### src/rtl/psg_wave_fetch_sched.sv
// psg_wave_fetch_sched -- round-robin sample-fetch scheduler for the PSG
// wave-table channels. One single-beat read at a time is run on the shared
// system bus. The returned data lands in the granted channel's sample
// register. A stuck transfer is aborted after TMO cycles and a sticky error
// is flagged for that channel.
//
// Ports
//   clk, rst_n       clock, asynchronous active-low reset
//   ce               clock enable; gates new grants only
//   fetch_req[NCH]   per-channel "need next sample" (pulse or level)
//   fetch_adr        per-channel sample address, ch i at [i*AW +: AW]
//   err_clr          clears all sticky timeout flags
//   cyc_o/stb_o      bus cycle / strobe (identical)
//   adr_o            bus address, latched at grant
//   ack_i, dat_i     bus completion and read data
//   sample_o         per-channel latched sample, ch i at [i*DW +: DW]
//   sample_vld[NCH]  one-cycle pulse when sample_o[i] was updated
//   cur_ch           channel owning / last owning the bus
//   busy             scheduler not idle
//   tmo_err[NCH]     sticky per-channel timeout flags

// Per-channel state: pending flag, sample register, sticky timeout flag.
module psg_wave_fetch_lane #(
  parameter int DW = 16
) (
  input  logic          clk,
  input  logic          rst_n,
  input  logic          req,
  input  logic          done_ack,
  input  logic          done_tmo,
  input  logic          err_clr,
  input  logic [DW-1:0] dat,
  output logic          pend,
  output logic [DW-1:0] sample,
  output logic          tmo_err
);
  always_ff @(posedge clk or negedge rst_n) begin
    if (!rst_n) begin
      pend    <= 1'b0;
      sample  <= '0;
      tmo_err <= 1'b0;
    end else begin
      // A new request on the completing edge re-arms the channel.
      pend    <= req | (pend & ~(done_ack | done_tmo));
      if (done_ack) sample <= dat;
      tmo_err <= done_tmo | (tmo_err & ~err_clr);
    end
  end
endmodule

module psg_wave_fetch_sched #(
  parameter int NCH = 8,
  parameter int AW  = 24,
  parameter int DW  = 16,
  parameter int TMO = 64
) (
  input  logic              clk,
  input  logic              rst_n,
  input  logic              ce,
  input  logic [NCH-1:0]    fetch_req,
  input  logic [NCH*AW-1:0] fetch_adr,
  input  logic              err_clr,
  output logic              cyc_o,
  output logic              stb_o,
  output logic [AW-1:0]     adr_o,
  input  logic              ack_i,
  input  logic [DW-1:0]     dat_i,
  output logic [NCH*DW-1:0] sample_o,
  output logic [NCH-1:0]    sample_vld,
  output logic [2:0]        cur_ch,
  output logic              busy,
  output logic [NCH-1:0]    tmo_err
);
  typedef enum logic [1:0] {IDLE, BUS, DONE} state_t;

  localparam logic [7:0] CNT_LAST = 8'(TMO - 1);

  state_t         state, state_nxt;
  logic [NCH-1:0] pend;
  logic [2:0]     last;
  logic [2:0]     sel;
  logic           found;
  logic [7:0]     cnt;
  logic           by_ack;   // current transfer ended with ack (not timeout)
  logic           grant, hit_ack, hit_tmo;
  logic [NCH-1:0] lane_ack, lane_tmo;

  // Round-robin pick: first pending channel after the last grant.
  always_comb begin
    found = 1'b0;
    sel   = '0;
    for (int k = 1; k <= NCH; k++) begin
      if (!found && pend[(int'(last) + k) % NCH]) begin
        found = 1'b1;
        sel   = 3'((int'(last) + k) % NCH);
      end
    end
  end

  assign grant   = (state == IDLE) && ce && found;
  assign hit_ack = (state == BUS) && ack_i;
  assign hit_tmo = (state == BUS) && !ack_i && (cnt == CNT_LAST);

  always_ff @(posedge clk or negedge rst_n) begin
    if (!rst_n) state <= IDLE;
    else        state <= state_nxt;
  end

  always_comb begin
    state_nxt = state;
    case (state)
      IDLE:    if (grant) state_nxt = BUS;
      BUS:     if (hit_ack || hit_tmo) state_nxt = DONE;
      DONE:    state_nxt = IDLE;
      default: state_nxt = IDLE;
    endcase
  end

  always_ff @(posedge clk or negedge rst_n) begin
    if (!rst_n) begin
      adr_o  <= '0;
      cur_ch <= '0;
      last   <= 3'(NCH - 1);
      cnt    <= '0;
      by_ack <= 1'b0;
    end else begin
      if (grant) begin
        adr_o  <= fetch_adr[int'(sel)*AW +: AW];
        cur_ch <= sel;
        last   <= sel;
        cnt    <= '0;
        by_ack <= 1'b0;
      end else if (state == BUS) begin
        by_ack <= ack_i;
        if (!ack_i) cnt <= cnt + 8'd1;
      end
    end
  end

  // Bus outputs come straight from the state so reset drops them at once.
  assign cyc_o = (state == BUS);
  assign stb_o = cyc_o;
  assign busy  = (state != IDLE);

  always_comb begin
    lane_ack   = '0;
    lane_tmo   = '0;
    sample_vld = '0;
    for (int i = 0; i < NCH; i++) begin
      if (cur_ch == 3'(i)) begin
        lane_ack[i]   = hit_ack;
        lane_tmo[i]   = hit_tmo;
        sample_vld[i] = (state == DONE) && by_ack;
      end
    end
  end

  for (genvar g = 0; g < NCH; g++) begin : g_lane
    psg_wave_fetch_lane #(.DW(DW)) u_lane (
      .clk      (clk),
      .rst_n    (rst_n),
      .req      (fetch_req[g]),
      .done_ack (lane_ack[g]),
      .done_tmo (lane_tmo[g]),
      .err_clr  (err_clr),
      .dat      (dat_i),
      .pend     (pend[g]),
      .sample   (sample_o[g*DW +: DW]),
      .tmo_err  (tmo_err[g])
    );
  end
endmodule
### config.mk
export PLATFORM = ihp-sg13g2
export DESIGN_NAME = psg_wave_fetch_sched
export DESIGN_NICKNAME = d
export VERILOG_FILES = /design/src/rtl/psg_wave_fetch_sched.sv
export SDC_FILE = /design/constraint.sdc
export NUM_CORES = 1
export LEC_CHECK = 0
export BUFFER_PORTS_ARGS = -buffer_cell sg13g2_buf_2
export CAP_MARGIN = 20
export CORE_ASPECT_RATIO = 1.75
export CORE_MARGIN = 17
export CORE_UTILIZATION = 50
export CTS_BUF_LIST = sg13g2_buf_2 sg13g2_buf_4 sg13g2_buf_8
export DETAILED_ROUTE_END_ITERATION = 16
export PLACE_DENSITY = 0.81
export SLEW_MARGIN = 10
export SYNTH_ARGS = -nofsm -noshare
export SYNTH_HDL_FRONTEND = slang
export SYNTH_SLANG_ARGS = --single-unit
### constraint.sdc
create_clock -name clk -period 5.95 [get_ports clk]
set_input_delay 0.2975 -clock clk [delete_from_list [all_inputs] [get_ports clk]]
set_output_delay 0.2975 -clock clk [all_outputs]
set_load 0.05 [all_outputs]
Word-level counts from Yosys, hierarchy flattened
Cells that the tools add are included.

Register bits after elaboration: 185. Output and inout bits: 174. Word-level logic and storage cells: 227.

Add/subtract/negate cells: 9. $mul: 1. $lt $le $gt $ge: 8. Equal/unequal tests: 13. Shift-type cells: 1. Multiplexer cells: 72. Bitwise gates (word level): 57. Reductions and logical operators: 36.

Operators by type and width (count): indexed part select 192 x 9 -> 24 bit (1); two-way mux 1 bit (50); < comparator 4 x 5 -> 1 bit (second input constant) (8); binary-select mux 1 bit (select 3 bit) (8); two-way mux 3 bit (8); two-way mux 8 bit (3); bitwise OR 1 bit (24); OR reduction 3 bit (8); bitwise AND 1 bit (16); logical AND 1 bit (13); adder 3 bit (second input constant) (4); equality test 3 bit (second input constant) (4); NOT 1 bit (9); adder 8 x 1 -> 8 bit (second input constant) (1); bitwise AND 1 bit (first input constant) (8); equality test 8 x 6 -> 1 bit (second input constant) (1); logical NOT 1 bit (8); adder 3 x 1 -> 3 bit (second input constant) (2); adder 3 x 2 -> 3 bit (second input constant) (2); equality test 3 x 2 -> 1 bit (second input constant) (2); multiplier 3 x 2 -> 5 bit (second input constant) (1); two-way mux 2 bit (2); != test 2 x 1 -> 1 bit (second input constant) (2); one-hot mux 2 bit (2 select lines) (1); 9 further kinds (11).

Depth between registers and ports, before layout
Gate-level depths: netlist of the first run.

Depth after elaboration: 31. Mapped depth: 15. Depth with buffers taken out: 9.

Modules after synthesis
A second synthesis of the first run with hierarchy kept.

Cell total of the unflattened synthesis: 712. Area total of the unflattened synthesis: 18058.3 um^2.

By module, submodules not included: psg_wave_fetch_lane (instances 8, cells each 40, area an instance 1311.8 um^2); psg_wave_fetch_sched (instances 1, cells each 392, area an instance 7563.9 um^2).

Worst setup path after synthesis of the first run
Ideal clock, no wire load.

Path kind: flip-flop to flip-flop. From: register last[1]. To: register adr_o[15]. Arrival: 1851 ps. Required time: 5827 ps. Path slack: 3976 ps. Cell stages (with the launch flop): 15. Buffers on the path: 5. Path through: dfrbpq_1 buf_16 buf_16 mux2_1 mux4_1 or3_1 or4_1 and4_1 mux2_1 buf_4 buf_16 buf_16 mux4_1 mux2_1 mux2_1.

Word-level cells in the longest chain between the ends: 28. Elaborated cells between the ends (all ways): 65. Those cells by class: add/sub (8); mul (1); shift (1); mux (40); reduce/logical (15).

Ends and longest elaborated chain: start, declared (RTL line 80) `logic [2:0] last;`; start signal, assigned (RTL line 123) `last <= 3'(NCH - 1);`; start signal, assigned (RTL line 130) `last <= sel;`; adder 3 x 1 -> 3 bit (RTL line 93, 95); binary-select mux 1 bit (select 3 bit) (RTL line 93) `if (!found && pend[(int'(last) + k) % NCH]) begin`; two-way mux 1 bit (not written as such) (2 in series) (RTL line 93); two-way mux 1 bit (RTL line 93); logical NOT 1 bit (RTL line 93); logical AND 1 bit (RTL line 93); two-way mux 1 bit (RTL line 93); logical NOT 1 bit (RTL line 93); [11 not listed]; logical NOT 1 bit (RTL line 93); logical AND 1 bit (RTL line 93); two-way mux 1 bit (RTL line 93); logical NOT 1 bit (RTL line 93); logical AND 1 bit (RTL line 93); two-way mux 3 bit (RTL line 93); multiplier 3 x 2 -> 5 bit (RTL line 128) `adr_o <= fetch_adr[int'(sel)*AW +: AW];`; indexed part select 192 x 9 -> 24 bit (RTL line 128); end signal, assigned (RTL line 128); end, declared (RTL line 65) `output logic [AW-1:0] adr_o,`.

Parallel ways exist; a longest one is shown, timed or not. The select of a mux whose other input is x is not followed. A chain may end at the register's enable or synchronous reset.

Worst setup path in the final report of the first run
From: register last[1]. To: register adr_o[7].

Same word-level chain as after synthesis.

==> results of run 1 <==
per-layer routing:
metal   vias up  share of wire (%)  track usage [%]
Metal5        -                  0                0
Metal1     3689                  -                -
Metal4        0                3.2            0.348
Metal3      181                 46             18.0
Metal2     3470                 51             28.2
final cells by class:
type	count	area [sq um]	area share (%)
timing repair buffer	480	4200	19.1
inverter	12	65.3	0.298
multi-input combinational	430	7420	33.8
clock buffer	49	1160	5.27
sequential	185	9060	41.3
clock inverter	7	38.1	0.174
logic make-up (layout without fill, tap and decap cells):
| kind of cell | count (synthesis) | after routing | share of synthesized area [%] |
|---|---|---|---|
| flops | 185 | 185 | 51.8 |
| compound gates | 47 | 47 | 2.73 |
| xor+xnor | 9 | 9 | 0.747 |
| buf+inv | 94 | 548 | 5.81 |
| simple gates | 127 | 127 | 6.68 |
| mux | 247 | 247 | 32.2 |
critical path, cell delays in order (launching register included):
cell	delay, ns
dfrbpq_1	0.23
buf_1	0.18
buf_1	0.22
mux2_1	0.15
mux4_1	0.21
or3_1	0.13
or4_1	0.11
o21ai_1	0.07
nor4_2	0.44
buf_1	0.39
buf_1	0.40
mux4_1	0.34
mux2_1	0.13
mux2_1	0.11
layout by cell type (no fill, tap or decap), drive strengths merged, types with 7 or more instances in the layout:
cell type	instances
a21o	9
a21oi	11
buf	529
dfrbpq	185
inv	19
mux2	189
mux4	58
nand2	16
nand2b	18
nor2	31
nor2b	12
nor4	10
o21ai	21
or2	9
xor2	7
power by group through the flow:
stage                     Clock (W)  Combinational (W)  Sequential [W]
after floorplan                   0            0.00138         0.00321
after global placement            0            0.00257         0.00253
after detailed placement          0            0.00261         0.00253
after CTS                  0.000964            0.00262         0.00252
after global routing        0.00102            0.00274         0.00256
final                      0.000961            0.00262         0.00252
worst max-delay path by stage:
stage / from / endpoint
3_3_place_gp: last[1]$_DFFE_PN1P_ / adr_o[12]$_DFFE_PN0P_
2_1_floorplan: last[1]$_DFFE_PN1P_ / adr_o[15]$_DFFE_PN0P_
6_report: last[1]$_DFFE_PN1P_ / adr_o[7]$_DFFE_PN0P_
3_5_place_dp: last[1]$_DFFE_PN1P_ / adr_o[7]$_DFFE_PN0P_
5_1_grt: last[1]$_DFFE_PN1P_ / adr_o[12]$_DFFE_PN0P_
4_1_cts: last[1]$_DFFE_PN1P_ / adr_o[7]$_DFFE_PN0P_
state kept, by name, indices dropped and copies added, names as in the netlist:
name	count
cnt	8
last	3
g_lane.u_lane.tmo_err	8
g_lane.u_lane.sample	128
adr_o	24
by_ack	1
g_lane.u_lane.pend	8
state	2
cur_ch	3
per-stage QoR:
step           power (W)  cell area, sq um  setup slack (ns)  hold slack [ns]
2_1_floorplan    0.00459             17500              3.98            0.266
3_3_place_gp     0.00510             20700              2.81            0.277
3_5_place_dp     0.00515             20700              2.74            0.283
4_1_cts          0.00611             21900              2.73            0.130
5_1_grt          0.00632             21900              2.48            0.114
6_report         0.00610             21900              2.72            0.152
==> metrics.cfg, run 1 <==
[global_routing]
antenna_found_initial = 0
grt_pass1_vias = 7923
grt.total_usage_pct = 11.4
gr-total-overflow = 0
grt_max_degree = 17
grt_pass1_wl_microns = 63300

[die]
fp.coreArea_sq_um = 34100
rows = 64
ios = 395
start_util_pct = 51.2
taps = 0
dieArea_sq_um = 49400
die_w_microns = 175
die_h_microns = 281

[critical_path]
r2r_start = last[1]$_DFFE_PN1P_
rr_endpoint = adr_o[7]$_DFFE_PN0P_
startpoint_type = flip-flop
reg2reg_slack_ns = 2.72
crit_fanout = 8
crit_type = flip-flop to flip-flop
arrival_ns = 3.41
end_kind = flip-flop
reg2regPathDepth = 13
cp.required_ns = 6.13

[logic_synthesis]
synth_seq_area_share_pct = 51.8
synthTopCellsByArea = dfrbpq_1, mux2_1, mux4_1
synth_cell_types = 32
synth_nets = 930
synth_ff_type = dfrbpq_1
synthCells = 709
syn_area_per_cell_sq_um = 24.7
yosysWarnings = 1
netlist_area_sq_um = 17500
ys_ff_latch = 185
synth_top_cell_by_area = dfrbpq_1
synthTopCellsByCount = mux2_1, dfrbpq_1, mux4_1
yosysMostFrequentCell = mux2_1
synth_top_area_share_pct = 51.8

[timing]
drv_fanout = 1
timing.final.crit_share_pct = 54.3
finalSetupTns_ns = 0
drv_slew = 0
finalCriticalPeriod_ns = 3.23
finClkSkew_ns = 0.00738
setup_viol = 0
tightestPinTransition_ns = 0.553
max_freq_ghz = 0.310
rsz0062_at_grt = false
finalHoldViolations = 0
maxSlewHeadroom_pct = 78.0

[detailed_routing]
dr.pass1.iters = 4
wl_metal4_microns = 1370
wl_metal2_microns = 21500
via_count = 7340
wl_microns = 42400
wl_metal3_microns = 19500
post_drt_wl_per_cell_microns = 36.4
drcViolationCount = 0
viasPerCell = 6.31
drt_iter0_drc = 407
ant_nets = 0

[power]
switching_power_w = 0.00196
max-vdd-ir-drop_mv = 4.01
p_leak_nw = 943
p_per_area_nw_per_um2 = 278
swShare_pct = 32.2
p_comb_share_pct = 42.9
power_frac_clock_pct = 15.7
internal_power_w = 0.00414
sequentialPowerShare_pct = 41.3

[clock_tree]
cts_setup_buffers = 0
clk_pin_slew_ns = 0.03
cts_max_level = 5
clk_path_buf_depth = 3
hold_buffers = 0
cts_sinks = 185
ctsResizeCount = 0
cts_made_buffers = 49
cts_tree = built
root_buffer = buf_8
clk_latency_ns = 0.31

[placed_design]
dp_hpwl_microns = 34600
globalplace.congestion = 0.686
port_buffers = 394
dp.cells = 1107

[min_path]
hp-class = input port to flip-flop
hold_start = fetch_req[1]
min_to = g_lane[1].u_lane.pend$_DFF_PN0_
whs_path_depth = 2

[layout]
layout-drive-gt1-share_pct = 38.3
diodes = 0
fin_nets = 1379
final_cells = 1163
syn_to_final_growth_pct = 25.4
fillers = 1558
final_util_pct = 64.3

[run_status]
failed_checks = fanout limit
status = complete, but fails checks

[run]
cap_violations = 0

Note: power is estimated with default switching activity, not from simulation.
==> run 2: changes to the inputs <==
==> constraint.sdc (replaced) <==
create_clock -name clk -period 3.1 [get_ports clk]
set_input_delay 0.155 -clock clk [delete_from_list [all_inputs] [get_ports clk]]
set_output_delay 0.155 -clock clk [all_outputs]
set_load 0.05 [all_outputs]
==> metrics.cfg, run 2 (synthesized netlist as in run 1, its figures left out) <==
[clock_tree]
root_buffer = buf_8
cts_made_buffers = 49
clk_latency_ns = 0.30
cts_sinks = 185
hold_buffers = 5
cts_setup_buffers = 0
ctsResizeCount = 0
clk_path_buf_depth = 3
cts_tree = built
cts_max_level = 5
clk_pin_slew_ns = 0.03

[timing]
rsz0062_at_grt = false
drv_slew = 0
hold_ws_ns = 0.0317
timing.final.crit_share_pct = 88.1
drv_fanout = 1
maxSlewHeadroom_pct = 80.4
finClkSkew_ns = 0.00635
finalHoldViolations = 0
tightestPinTransition_ns = 0.493
finalCriticalPeriod_ns = 2.73
finalSetupTns_ns = 0
max_freq_ghz = 0.366
setup_viol = 0

[global_routing]
antenna_found_initial = 0
grt_pass1_vias = 7884
grt_max_degree = 17
grt.total_usage_pct = 11.1
gr-total-overflow = 0
grt_pass1_wl_microns = 61800

[detailed_routing]
wl_microns = 42200
via_count = 7387
drcViolationCount = 0
wl_metal3_microns = 19600
ant_nets = 0
post_drt_wl_per_cell_microns = 36.0
dr.pass1.iters = 4
drt_iter0_drc = 398
viasPerCell = 6.30
wl_metal2_microns = 21300
wl_metal4_microns = 1280

[layout]
fin_nets = 1389
final_common_cell = buf_2
fin_area_sq_um = 22100
top_register = g_lane.u_lane.sample
final_cell_mix = buf_2, mux2_1, dfrbpq_1
layout-drive-gt1-share_pct = 38.8
syn_to_final_growth_pct = 26.6
top_regs = g_lane.u_lane.sample (128), adr_o (24)
diodes = 0
largest_reg_flops = 128

[critical_path]
crit_type = flip-flop to flip-flop
cp.required_ns = 3.28
crit_chain = buf_1 > mux2_1 > mux4_1 > buf_1 > nor4_1 > a221oi_1 > and4_1 > mux2_1 > buf_4 > buf_1 > mux4_1 > mux2_1 > mux2_1
startpoint_type = flip-flop
crit_fanout = 8
cpPeakStageDelay_ns = 0.26
end_kind = flip-flop
path_common_cell = mux2_1
critPathSlowestCell = mux4_1
worst-path-buf-inv = 4
critPathTopFamily = multiplexers
arrival_ns = 2.91

[min_path]
hp-class = input port to flip-flop

[power]
totalPowerFinal_w = 0.0118
p_leak_nw = 947
p_per_area_nw_per_um2 = 531
max-vdd-ir-drop_mv = 12.7

[placed_design]
port_buffers = 394
globalplace.congestion = 0.691
dp_hpwl_microns = 34600
dpl_cell_area_sq_um = 20800

[run_status]
failed_checks = fanout limit
status = complete, but fails checks

[die]
die_h_microns = 281
ios = 395
dieArea_sq_um = 49400
rows = 64
start_util_pct = 51.2
die_w_microns = 175
taps = 0
fp.coreArea_sq_um = 34100

[run]
cap_violations = 0

run 2: worst paths after layout:
path | end | cells past startpoint | start | slack, ns
max | adr_o[12]$_DFFE_PN0P_ | 13 | last[1]$_DFFE_PN1P_ | 0.37
min | g_lane[5].u_lane.pend$_DFF_PN0_ | 2 | fetch_req[5] | 0.03
max reg2reg | adr_o[12]$_DFFE_PN0P_ | 13 | last[1]$_DFFE_PN1P_ | 0.37
min reg2reg | g_lane[6].u_lane.tmo_err$_DFF_PN0_ | 2 | g_lane[6].u_lane.tmo_err$_DFF_PN0_ | 0.29
max in group asynchronous | g_lane[5].u_lane.sample[8]$_DFFE_PN0P_ | 5 | rst_n | 2.04
min in group asynchronous | g_lane[7].u_lane.pend$_DFF_PN0_ | 1 | rst_n | 0.14
run 2: metrics by stage:
stage	setup slack [ns]	util [%]	cells
after detailed placement	0.399	61.0	1110
final	0.369	64.9	1173
after floorplan	1.13	-	709
after global placement	0.518	61.0	1110
after global routing	0.201	64.9	1173
after CTS	0.379	64.8	1171
run 2: final cells by class:
cell class                      count  area (sq um)
Clock buffer                       49          1160
Clock inverter                      7          38.1
Fill cell                        1503         12000
Inverter                           12          65.3
Multi-Input combinational cell    430          7420
Sequential cell                   185          9060
Timing Repair Buffer              490          4400
run 2: where the power goes:
part	total, W	internal [W]	switching (W)
Clock	0.00184	0.00116	0.000678
Combinational	0.00506	0.00234	0.00272
Sequential	0.00485	0.00449	0.000365
run 2: metal layers:
metal   up-vias  track usage (%)  part of all wire, %
Metal5        -                0                    0
Metal4        0            0.339                  3.0
Metal3      194             18.0                   46
Metal2     3479             27.1                   51
Metal1     3714                -                    -
==> run 3: changes to the inputs <==
==> constraint.sdc (replaced) <==
create_clock -name clk -period 2.9 [get_ports clk]
set_input_delay 0.145 -clock clk [delete_from_list [all_inputs] [get_ports clk]]
set_output_delay 0.145 -clock clk [all_outputs]
set_load 0.05 [all_outputs]
==> metrics.cfg, run 3 (synthesized netlist as in run 1, its figures left out) <==
[run_status]
status = complete, but fails checks
failed_checks = fanout limit

[critical_path]
cp.required_ns = 3.08
arrival_ns = 2.72
cpPeakStageDelay_ns = 0.26
crit_chain = buf_1 > buf_1 > mux2_1 > mux4_1 > nor3_1 > a221oi_1 > and4_1 > mux2_1 > buf_2 > buf_1 > mux4_1 > mux2_1 > mux2_1
startpoint_type = flip-flop
reg2reg_slack_ns = 0.37
reg2regPathDepth = 13
crit_end = adr_o[6]$_DFFE_PN0P_
crit_type = flip-flop to flip-flop
crit_fanout = 8
critPathSlowestCell = nor3_1
r2r_start = last[1]$_DFFE_PN1P_
startpoint = last[1]$_DFFE_PN1P_
end_kind = flip-flop
rr_endpoint = adr_o[6]$_DFFE_PN0P_
path_common_cell = mux2_1

[die]
start_util_pct = 51.2
taps = 0
die_h_microns = 281
rows = 64
ios = 395
dieArea_sq_um = 49400
die_w_microns = 175
fp.coreArea_sq_um = 34100

[layout]
multi_input_area_sq_um = 7420
fillers = 1499
final_cells = 1180
final_cell_mix = buf_2, mux2_1, dfrbpq_1
largest_reg_flops = 128
final_common_cell = buf_2
regArea_sq_um = 9060
top_register = g_lane.u_lane.sample
layout-drive-gt1-share_pct = 38.6
syn_to_final_growth_pct = 26.9
diodes = 0
top_regs = g_lane.u_lane.sample (128), adr_o (24)
fin_nets = 1396

[power]
p_comb_share_pct = 43.2
p_leak_nw = 942
p_per_area_nw_per_um2 = 568
totalPowerFinal_w = 0.0126
swShare_pct = 32.2
sequentialPowerShare_pct = 41.2
switching_power_w = 0.00406
max-vdd-ir-drop_mv = 5.40
internal_power_w = 0.00855
power_frac_clock_pct = 15.6

[detailed_routing]
ant_nets = 0
viasPerCell = 6.34
drt_iter0_drc = 538
dr.pass1.iters = 5
post_drt_wl_per_cell_microns = 36.6
drcViolationCount = 0
wl_microns = 43200
via_count = 7486

[timing]
finalCriticalPeriod_ns = 2.53
hold_ws_ns = 0.0577
tightestPinTransition_ns = 0.585
finalSetupTns_ns = 0
timing.final.crit_share_pct = 87.4
drv_slew = 0
max_freq_ghz = 0.395
drv_fanout = 1
finClkSkew_ns = 0.00735
finalHoldViolations = 0
maxSlewHeadroom_pct = 76.7
setup_viol = 0
rsz0062_at_grt = false

[clock_tree]
clk_path_buf_depth = 3
cts_max_level = 5
clk_latency_ns = 0.30
root_buffer = buf_8
cts_tree = built
cts_made_buffers = 49
cts_sinks = 185
ctsResizeCount = 0
clk_pin_slew_ns = 0.03

[placed_design]
dp.cells = 1116
port_buffers = 394
dp_hpwl_microns = 35200
globalplace.congestion = 0.705

[global_routing]
antenna_found_initial = 0
grt_pass1_wl_microns = 63500
grt_max_degree = 17
grt.total_usage_pct = 11.5
grt_pass1_vias = 7954
gr-total-overflow = 0

[run]
cap_violations = 0

[min_path]
hp-class = input port to flip-flop

[run 3: changes by cell type in the layout (fill, tap and decap cells not counted), sizes merged]
cell,delta
dlygate4sd3,+1
buf,+6
[run 3: per-layer routing]
metal / vias up / global-route usage [%] / wire (microns)
Metal1: 3722 / - / -
Metal3: 208 / 18.2 / 19800
Metal2: 3554 / 28.4 / 22100
Metal4: 2 / 0.339 / 1300
Metal5: - / 0 / 1
[run 3: how the worst min path moves through the flow]
stage / start / cells past startpoint / end
detailed placement: g_lane[1].u_lane.tmo_err$_DFF_PN0_ / 2 / g_lane[1].u_lane.tmo_err$_DFF_PN0_
finish: err_clr / 2 / g_lane[4].u_lane.tmo_err$_DFF_PN0_
global placement: g_lane[7].u_lane.tmo_err$_DFF_PN0_ / 2 / g_lane[7].u_lane.tmo_err$_DFF_PN0_
CTS: fetch_req[4] / 2 / g_lane[4].u_lane.pend$_DFF_PN0_
floorplan: rst_n / 0 / adr_o[0]$_DFFE_PN0P_
global route: ack_i / 3 / by_ack$_DFFE_PN0P_
[run 3: worst max-delay path, delay by kind of cell, from the launching register on]
kind | cells | cell delay [ns]
muxes | 6 | 0.92
buffers and inverters | 4 | 0.69
and+or+nand+nor | 2 | 0.39
DFF | 1 | 0.22
AOI/OAI and AO/OA | 1 | 0.19
[run 3: power by group through the flow]
stage	Combinational [W]	Clock (W)	Sequential (W)
2_1_floorplan	0.00283	0	0.00658
3_3_place_gp	0.00534	0	0.00520
3_5_place_dp	0.00542	0	0.00521
4_1_cts	0.00544	0.00198	0.00520
5_1_grt	0.00569	0.00209	0.00527
6_report	0.00544	0.00197	0.00519
[run 3: layout make-up]
class	instances	area share, %
Clock buffer	49	5.21
Clock inverter	7	0.172
Inverter	12	0.294
Multi-Input combinational cell	430	33.4
Sequential cell	185	40.8
Timing Repair Buffer	497	20.1
[run 3: stage by stage]
step	util, %	setup WS, ns	area [sq um]
after floorplan	-	0.926	17500
after global placement	61.1	0.494	20900
after detailed placement	61.1	0.405	20900
after CTS	65.0	0.387	22200
after global routing	65.0	0.175	22200
final	65.0	0.367	22200
[run 3: timing repair]
item / in CTS / in global routing
setup buffers: 0 / 0
endpoints found under the hold margin: 7 / 1
hold buffers: 7 / 1
